**src/rtl/decode_issue_stage.sv**
```systemverilog
// Decode/issue stage: a per-register scoreboard plus a writeback-slot reservation shift register handle MUL/ALU hazards.
// Optional stall performance counters are enabled with the DECODE_PERF_CNT_EN macro.
module decode_issue_stage #(
    parameter int DATA_WIDTH     = 32,
    parameter int ADDR_WIDTH     = 32,
    parameter int REGISTER_WIDTH = 5,
    parameter int MUL_LATENCY    = 5,
    parameter int ALU_LATENCY    = 1
) (
    input  logic                      clk_i,
    input  logic                      rst_i,
    input  logic                      valid_i,
    input  logic                      flush_i,
    input  logic                      mem_stall_i,
    input  logic [31:0]               instruction_i,
    input  logic [ADDR_WIDTH-1:0]     pc_i,
    input  logic [DATA_WIDTH-1:0]     rs1_data_i,
    input  logic [DATA_WIDTH-1:0]     rs2_data_i,
    input  logic                      wb_reg_wr_en_i,
    input  logic [REGISTER_WIDTH-1:0] wb_wr_reg_i,
    input  logic [DATA_WIDTH-1:0]     wb_data_i,
    input  logic [DATA_WIDTH-1:0]     mul_last_result_i,
    output logic [REGISTER_WIDTH-1:0] rs1_o,
    output logic [REGISTER_WIDTH-1:0] rs2_o,
    output logic                      stall_o,
    output logic                      alu_valid_o,
    output logic                      mul_valid_o,
    output logic [ADDR_WIDTH-1:0]     alu_pc_o,
    output logic [DATA_WIDTH-1:0]     op_a_o,
    output logic [DATA_WIDTH-1:0]     op_b_o,
    output logic [DATA_WIDTH-1:0]     imm_o,
    output logic [REGISTER_WIDTH-1:0] rd_o,
    output logic [31:0]               instruction_o,
    output logic [31:0]               stall_raw_cnt_o,
    output logic [31:0]               stall_wb_cnt_o
);

    localparam int NUM_REGS = 2 ** REGISTER_WIDTH;
    localparam int CW       = $clog2(MUL_LATENCY + 1);

    localparam logic [6:0] OPC_LOAD   = 7'b0000011;
    localparam logic [6:0] OPC_IMM    = 7'b0010011;
    localparam logic [6:0] OPC_AUIPC  = 7'b0010111;
    localparam logic [6:0] OPC_STORE  = 7'b0100011;
    localparam logic [6:0] OPC_OP     = 7'b0110011;
    localparam logic [6:0] OPC_BRANCH = 7'b1100011;
    localparam logic [6:0] OPC_JAL    = 7'b1101111;

    logic [6:0]                opcode_s;
    logic [2:0]                funct3_s;
    logic [6:0]                funct7_s;
    logic [REGISTER_WIDTH-1:0] rs1_s;
    logic [REGISTER_WIDTH-1:0] rs2_s;
    logic [REGISTER_WIDTH-1:0] rd_s;
    logic [DATA_WIDTH-1:0]     imm_s;
    logic                      is_mul_s;
    logic                      reads_rs1_s;
    logic                      reads_rs2_s;
    logic                      writes_alu_s;
    logic                      raw_s;
    logic                      wb_conflict_s;
    logic                      issue_s;
    logic                      mul_issue_s;
    logic [DATA_WIDTH-1:0]     op_a_s;
    logic [DATA_WIDTH-1:0]     op_b_s;
    logic [MUL_LATENCY:1]      resv_nxt_s;

    logic [CW-1:0]             cnt_r [NUM_REGS];
    logic [MUL_LATENCY:1]      resv_r;
    logic                      alu_valid_r;
    logic                      mul_valid_r;
    logic [ADDR_WIDTH-1:0]     alu_pc_r;
    logic [DATA_WIDTH-1:0]     op_a_r;
    logic [DATA_WIDTH-1:0]     op_b_r;
    logic [DATA_WIDTH-1:0]     imm_r;
    logic [REGISTER_WIDTH-1:0] rd_r;
    logic [31:0]               instruction_r;

    // Source selection: last MUL stage beats WB, WB beats the regfile, x0 reads as zero.
    function automatic logic [DATA_WIDTH-1:0] sel_operand(
        input logic [REGISTER_WIDTH-1:0] src,
        input logic [CW-1:0]             cnt,
        input logic [DATA_WIDTH-1:0]     rf_data,
        input logic [DATA_WIDTH-1:0]     mul_data,
        input logic                      wb_en,
        input logic [REGISTER_WIDTH-1:0] wb_reg,
        input logic [DATA_WIDTH-1:0]     wb_data
    );
        logic [DATA_WIDTH-1:0] res;
        if (src == {REGISTER_WIDTH{1'b0}}) begin
            res = {DATA_WIDTH{1'b0}};
        end else if (cnt == CW'(1)) begin
            res = mul_data;
        end else if (wb_en && (wb_reg == src)) begin
            res = wb_data;
        end else begin
            res = rf_data;
        end
        return res;
    endfunction

    // Instruction field decode and immediate generation.
    always_comb begin
        opcode_s = instruction_i[6:0];
        funct3_s = instruction_i[14:12];
        funct7_s = instruction_i[31:25];
        rs1_s    = REGISTER_WIDTH'(instruction_i[19:15]);
        rs2_s    = REGISTER_WIDTH'(instruction_i[24:20]);
        rd_s     = REGISTER_WIDTH'(instruction_i[11:7]);
        imm_s    = {DATA_WIDTH{1'b0}};
        case (opcode_s)
            OPC_LOAD, OPC_IMM: imm_s = DATA_WIDTH'($signed(instruction_i[31:20]));
            OPC_STORE:  imm_s = DATA_WIDTH'($signed({instruction_i[31:25], instruction_i[11:7]}));
            OPC_BRANCH: imm_s = DATA_WIDTH'($signed({instruction_i[31], instruction_i[7],
                                                     instruction_i[30:25], instruction_i[11:8], 1'b0}));
            OPC_JAL:    imm_s = DATA_WIDTH'($signed({instruction_i[31], instruction_i[19:12],
                                                     instruction_i[20], instruction_i[30:21], 1'b0}));
            OPC_AUIPC:  imm_s = DATA_WIDTH'($signed({instruction_i[31:12], 12'h000}));
            default:    imm_s = {DATA_WIDTH{1'b0}};
        endcase
        is_mul_s     = (opcode_s == OPC_OP) && (funct3_s == 3'b000) && (funct7_s == 7'b0000001);
        reads_rs1_s  = (opcode_s != OPC_JAL) && (opcode_s != OPC_AUIPC);
        reads_rs2_s  = reads_rs1_s && (opcode_s != OPC_LOAD) && (opcode_s != OPC_IMM);
        writes_alu_s = ((opcode_s == OPC_OP) && !is_mul_s) || (opcode_s == OPC_JAL) ||
                       (opcode_s == OPC_IMM) || (opcode_s == OPC_AUIPC);
    end

    // Hazard detection, issue decision and operand bypass.
    always_comb begin
        raw_s = valid_i &&
                ((reads_rs1_s && (rs1_s != {REGISTER_WIDTH{1'b0}}) && (cnt_r[rs1_s] > CW'(1))) ||
                 (reads_rs2_s && (rs2_s != {REGISTER_WIDTH{1'b0}}) && (cnt_r[rs2_s] > CW'(1))));
        wb_conflict_s = valid_i && writes_alu_s && resv_r[ALU_LATENCY + 1];
        issue_s       = valid_i && !flush_i && !raw_s && !wb_conflict_s && !mem_stall_i;
        mul_issue_s   = issue_s && is_mul_s;
        stall_o       = mem_stall_i || (valid_i && !flush_i && (raw_s || wb_conflict_s));
        // A MUL issued now lands in the top reservation slot as the older ones move down.
        resv_nxt_s    = {mul_issue_s, resv_r[MUL_LATENCY:2]};
        op_a_s = sel_operand(rs1_s, cnt_r[rs1_s], rs1_data_i, mul_last_result_i,
                             wb_reg_wr_en_i, wb_wr_reg_i, wb_data_i);
        op_b_s = sel_operand(rs2_s, cnt_r[rs2_s], rs2_data_i, mul_last_result_i,
                             wb_reg_wr_en_i, wb_wr_reg_i, wb_data_i);
    end

    assign rs1_o = rs1_s;
    assign rs2_o = rs2_s;

    // Scoreboard: load on MUL issue (wins over decrement), otherwise count down to zero.
    always_ff @(posedge clk_i) begin
        if (rst_i) begin
            for (int r = 0; r < NUM_REGS; r++) begin
                cnt_r[r] <= {CW{1'b0}};
            end
        end else if (!mem_stall_i) begin
            for (int r = 0; r < NUM_REGS; r++) begin
                if (mul_issue_s && (rd_s != {REGISTER_WIDTH{1'b0}}) && (rd_s == REGISTER_WIDTH'(r))) begin
                    cnt_r[r] <= CW'(MUL_LATENCY);
                end else if (cnt_r[r] != {CW{1'b0}}) begin
                    cnt_r[r] <= cnt_r[r] - CW'(1);
                end
            end
        end
    end

    // Writeback reservation shift register.
    always_ff @(posedge clk_i) begin
        if (rst_i) begin
            resv_r <= {MUL_LATENCY{1'b0}};
        end else if (!mem_stall_i) begin
            resv_r <= resv_nxt_s;
        end
    end

    // Issue registers: load on issue, bubble otherwise, frozen under memory stall.
    always_ff @(posedge clk_i) begin
        if (rst_i) begin
            alu_valid_r   <= 1'b0;
            mul_valid_r   <= 1'b0;
            alu_pc_r      <= {ADDR_WIDTH{1'b0}};
            op_a_r        <= {DATA_WIDTH{1'b0}};
            op_b_r        <= {DATA_WIDTH{1'b0}};
            imm_r         <= {DATA_WIDTH{1'b0}};
            rd_r          <= {REGISTER_WIDTH{1'b0}};
            instruction_r <= 32'h0000_0000;
        end else if (!mem_stall_i) begin
            if (issue_s) begin
                alu_valid_r   <= !is_mul_s;
                mul_valid_r   <= is_mul_s;
                alu_pc_r      <= pc_i;
                op_a_r        <= op_a_s;
                op_b_r        <= op_b_s;
                imm_r         <= imm_s;
                rd_r          <= rd_s;
                instruction_r <= instruction_i;
            end else begin
                alu_valid_r <= 1'b0;
                mul_valid_r <= 1'b0;
            end
        end
    end

    assign alu_valid_o   = alu_valid_r;
    assign mul_valid_o   = mul_valid_r;
    assign alu_pc_o      = alu_pc_r;
    assign op_a_o        = op_a_r;
    assign op_b_o        = op_b_r;
    assign imm_o         = imm_r;
    assign rd_o          = rd_r;
    assign instruction_o = instruction_r;

`ifdef DECODE_PERF_CNT_EN
    logic [31:0] stall_raw_cnt_r;
    logic [31:0] stall_wb_cnt_r;

    // Stall performance counters, wrapping naturally at 2^32.
    always_ff @(posedge clk_i) begin
        if (rst_i) begin
            stall_raw_cnt_r <= 32'd0;
            stall_wb_cnt_r  <= 32'd0;
        end else if (!mem_stall_i) begin
            if (raw_s && !issue_s) begin
                stall_raw_cnt_r <= stall_raw_cnt_r + 32'd1;
            end
            if (wb_conflict_s && !raw_s) begin
                stall_wb_cnt_r <= stall_wb_cnt_r + 32'd1;
            end
        end
    end

    assign stall_raw_cnt_o = stall_raw_cnt_r;
    assign stall_wb_cnt_o  = stall_wb_cnt_r;
`else
    assign stall_raw_cnt_o = 32'd0;
    assign stall_wb_cnt_o  = 32'd0;
`endif

endmodule

```
**config.mk**
```make
export PLATFORM = ihp-sg13g2
export DESIGN_NAME = decode_issue_stage
export DESIGN_NICKNAME = d
export VERILOG_FILES = /design/src/rtl/decode_issue_stage.sv
export SDC_FILE = /design/constraint.sdc
export NUM_CORES = 1
export LEC_CHECK = 0
export ABC_CLOCK_PERIOD_IN_PS = 2200
export BUFFER_PORTS_ARGS = -buffer_cell sg13g2_buf_4
export CAP_MARGIN = 20
export CORE_MARGIN = 20
export CORE_UTILIZATION = 55
export CTS_CLUSTER_DIAMETER = 60
export DETAILED_ROUTE_END_ITERATION = 16
export PLACE_DENSITY = 0.81
export SETUP_SLACK_MARGIN = 0.15
export SYNTH_ARGS = -nofsm -noshare
export SYNTH_HDL_FRONTEND = slang
export SYNTH_SLANG_ARGS = --single-unit
```
**constraint.sdc**
```tcl
create_clock -name clk_i -period 2.2 [get_ports clk_i]
set_input_delay 0.22 -clock clk_i [delete_from_list [all_inputs] [get_ports clk_i]]
set_output_delay 0.22 -clock clk_i [all_outputs]
set_load 0.02 [all_outputs]
```
* Yosys cells after proc, flatten, opt, wreduce, memory -nomap -nowiden
Memories as Yosys holds them, arrays and structs flattened. Index checks and enable logic that the tools add are counted.
Operators by class: add/sub/neg operators 32, $lt $le $gt $ge 2, eq/ne operators 47, multiplexer cells 363, bitwise logic cells 65, reductions and logical operators 106
Operators by type and width (count):
- 2-to-1 mux 1 bit | 292
- 2-to-1 mux 3 bit | 64
- 2-to-1 mux 32 bit | 6
- one-hot mux 32 bit (5 select lines) | 1
- nonzero test 3 bit | 32
- subtractor 3 x 1 -> 3 bit, second input constant | 32
- equality test 5 bit, second input constant | 16
- bitwise OR 1 bit | 64
- logical AND 1 bit | 54
- equality test 5 x 4 -> 1 bit, second input constant | 8
- equality test 5 x 3 -> 1 bit, second input constant | 4
- zero test 5 bit | 3
- nonzero test 5 bit | 3
- equality test 7 x 5 -> 1 bit, second input constant | 2
- equality test 7 x 6 -> 1 bit, second input constant | 2
- equality test 7 bit, second input constant | 2
- inequality test 7 x 5 -> 1 bit, second input constant | 2
- equality test 5 x 2 -> 1 bit, second input constant | 2
- equality test 5 bit | 2
- equality test 7 x 1 -> 1 bit, second input constant | 1
- equality test 7 x 2 -> 1 bit, second input constant | 1
- inequality test 7 x 2 -> 1 bit, second input constant | 1
- inequality test 7 bit, second input constant | 1
- equality test 3 x 1 -> 1 bit, second input constant | 2
- other kinds (8) | 18
Word-level totals: bits in registers 172, RAM bits 96, input port bits 203, output and inout port bits 242, word-level logic and storage cells 625, memories 1
Memories:
- cnt_r | words 32, bits a word 3, read ports 34, clocked after memory_dff 0, wr ports 32, RTL line 68 | logic [CW-1:0] cnt_r [NUM_REGS];

* Depth between registers and ports, before layout
depth after elaboration 22, gate-level depth with buffers 14, gate-level depth less buffers 8

* Least setup slack after synthesis
Ideal clock, no wire load.
kind input to register, start point input port instruction_i[17], end point register op_a_r[0] (netlist: op_a_o[0]), setup time 0.119 ns, data arrival time 1.560 ns, required time 2.081 ns, path slack 0.521 ns, cell stages on the path 10, path buffers 4, path through buf_4 -> buf_4 -> xor2_1 -> nor4_1 -> and3_1 -> buf_2 -> buf_1 -> mux2_1 -> mux2_1 -> a21o_1
Between the ends: longest elaborated chain between the ends 10, elaborated cells between the ends (all ways) 19, those cells by class order compare (1); eq/ne (2); mux (3); reduce/logical (12); memory (1)
RTL lines:
- from (decl) | RTL line 15 | input logic [31:0] instruction_i,
- memory (32 x 3 bit) or nonzero test 5 bit (tied branches)
- greater-than comparator 3 x 1 -> 1 bit or logical AND 1 bit (tied branches) | RTL line 131 | ((reads_rs1_s && (rs1_s != {REGISTER_WIDTH{1'b0}}) && (cnt_r[rs1_s] > CW'(1))) ||
- logical AND 1 bit | RTL line 131
- logical OR 1 bit | RTL line 131
- logical AND 1 bit | RTL line 130 | raw_s = valid_i &&
- zero test 1 bit | RTL line 134 | issue_s = valid_i && !flush_i && !raw_s && !wb_conflict_s && !mem_stall_i;
- logical AND 1 bit (3 in series) | RTL line 134
- AND reduction 2 bit (no line)
- to (signal assigned) | RTL line 180 | op_a_r <= {DATA_WIDTH{1'b0}};
- to (signal assigned) | RTL line 190 | op_a_r <= op_a_s;
- to (decl) | RTL line 73 | logic [DATA_WIDTH-1:0] op_a_r;
Parallel ways exist; a longest one is shown, timed or not. A chain may end at the register's enable or synchronous reset.

==> flow_summary.ini <==
[run_status]
status = finished, final reports clean

[route]
ant_nets = 0
drc = 0
vias = 14900
totalWireLength_mm = 76.5
via_per_inst = 5.98
wire_per_inst_microns = 30.7
drt_first_pass_iters = 4
drtIter0Drc = 1058

[power_and_ir_drop]
swShare = 0.177
pwr-share-clk = 0.367
combPwrFrac = 0.098
power_frac_seq = 0.535
ir_drop_mv = 6.30
p_leak_uw = 1.10
power.density_mw_per_mm2 = 324
power.switching_uw = 2180
internal-power_uw = 10100

[floorplan]
rows = 59
core_area_sq_mm = 0.0508
tap_cells = 0
ios = 445
start_util = 0.564
dieArea_sq_mm = 0.0721
die_h_microns = 268
die_w_microns = 268

[final_layout]
antenna_cells = 0
most-common-layout-cells = 388 x buf_4, 261 x tiehi, 256 x dfrbpq_1
final_nets = 2682
drive_gt1_frac = 0.207
area_delta_synth_final_pct = 32.6
final_common_cell = buf_4

[timing]
tns_ns = 0
rsz0062_at_grt = false
worst_hold_slack_ns = 0.0785
maxSlewHeadroom = 0.844
final_hold_viol_count = 0
final.min_clock_period_ns = 1.97
drv_fanout = 0
tightest_slew_ns = 0.390
fin_crit_sh = 0.897
fmax_mhz = 506
worst_slack_ns = 0.226
slew_violations = 0
setup_violations = 0
finClkSkew_ns = 0.0142

[synthesis]
synth.avg_cell_area_sq_um = 15.9
synthSimpleGateAreaFrac = 0.198
ys_seq_elements = 261
synth_compound_area_frac = 0.128
synthMuxAreaShare = 0.118
yosysWarnings = 1
synthCells = 1810
synth_seq_area_share = 0.446
syn_area_sq_mm = 0.0287
synth_comb_area_leader = simple AND/OR/NAND/NOR gates
synth_xor_area_frac = 0.00506
ys_types = 37

[clock_tree]
htreeDepth = 3
cts_hold_buffers = 0
tritoncts = built
cts_made_buffers = 44
root_buffer = buf_8
cts_buffer_depth = 3
clkSlewWorstSetupHoldPaths_ns = 0.03
numClockSinks = 261
clock_latency_ns = 0.31

[global_route]
antenna_found_initial = 0
grt_max_degree = 9
grt_pass1_wl_mm = 113
grt_usage = 0.135
grt_remaining_overflow = 0
grt_pass1_vias = 14900

[place]
dp_slack_ns = 0.0846
port_buffers = 380
gp_congestion = 0.643
dpl.hpwl_mm = 62.8

[worst_setup_path]
cp-end-kind = output port
r2r-start = cnt_r[30][1]$_SDFFCE_PP0P_
crit_type = register to output port
crit_fanout = 4
worstPathRequired_ns = 1.98
crit_arrival_ns = 1.75
startpoint_type = register
cp-startpoint = cnt_r[18][1]$_SDFFCE_PP0P_

[job]
max-cap-violations = 0

[min_path]
min_from = pc_i[9]
hold_class = input pin to register
==> through the flow <==
stage / utilization / power (uW) / area, sq um / cells
finish: 0.748 / 12300 / 38000 / 2490
global route: 0.748 / 12600 / 38000 / 2490
CTS: 0.747 / 12300 / 38000 / 2486
detailed placement: 0.705 / 7810 / 35800 / 2429
global placement: 0.705 / 7790 / 35800 / 2429
floorplan: - / 7330 / 31000 / 2133
==> worst paths after layout <==
check | end | slack, ns | depth (start not counted)
worst max-delay path | stall_o | 0.23 | 8
worst min-delay path | alu_pc_o[9]$_SDFFE_PP0P_ | 0.08 | 3
worst max register to register | op_b_o[15]$_SDFFE_PP0P_ | 0.25 | 13
worst min register to register | cnt_r[0][2]$_SDFFCE_PN0P_ | 0.30 | 2
==> Yosys cell counts, drive strengths merged <==
cell,instances,share of area
inv,78,0.015
mux2,137,0.087
nand2b,40,0.013
o21ai,99,0.031
nor2b,47,0.015
or2,8,0.0025
nor2,118,0.030
nor4,4,0.0015
a21o,42,0.019
nor3,114,0.037
and3,4,0.0018
dfrbpq,261,0.45
and4,4,0.0020
and2,40,0.013
or3,2,0.00089
nand4,25,0.0095
nand3,54,0.017
tielo,1,0.00025
tiehi,1,0.00025
a21oi,174,0.056
nand3b,35,0.015
a22oi,9,0.0034
nand2,160,0.040
buf,281,0.089
a221oi,38,0.019
mux4,24,0.032
xor2,8,0.0040
xnor2,2,0.0010
==> kinds of logic after synthesis <==
family | count (synthesis)
DFF | 261
muxes | 161
and+or+nand+nor | 655
buffers and inverters | 359
AOI/OAI and AO/OA | 362
xor gates and xnor gates | 10
other | 2
==> layer usage <==
metal,global-route usage,vias to the layer above,share of wire,wire (microns)
Metal1,-,7373,-,-
Metal2,0.333,6919,0.50,38200
Metal3,0.215,579,0.45,34100
Metal4,0.00494,11,0.054,4120
Metal5,0,-,0.00076,58
==> worst max-delay path, cell delays in order (launching register included) <==
cell	delay, ns
dfrbpq_1	0.19
nor2_1	0.22
mux4_1	0.24
a21o_1	0.11
a221oi_1	0.05
a21o_1	0.14
a221oi_1	0.19
o21ai_1	0.19
buf_4	0.14
==> state kept, by name (all words and copies together), names as in the netlist <==
name,count
alu_pc_o,32
instruction_o,28
alu_valid_o,1
imm_o,32
cnt_r,96
rd_o,4
op_a_o,32
op_b_o,32
resv_r,4
==> final cells by class <==
cell class,count,area (sq um)
multi-input cells,1188,12900
fillers,2186,12800
flip-flops and latches,261,12800
repair buffers,581,7390
tie cells,325,2360
clock buffers,51,2070
inverters,78,430
clock inverters,6,45.4
==> timing repair <==
item / in CTS / in global routing
setup buffers: 0 / 4
gates resized for setup: 0 / 17
endpoints found under the setup margin: 0 / 79
==> power by group through the flow <==
stage                     sequential, uW  combinational [uW]  clock [uW]
after floorplan                     6680                 642           0
after global placement              6640                1150           0
after detailed placement            6640                1170           0
after CTS                           6590                1180        4520
after global routing                6590                1290        4700
final                               6590                1210        4520
Power figures use the tool's default switching activity.
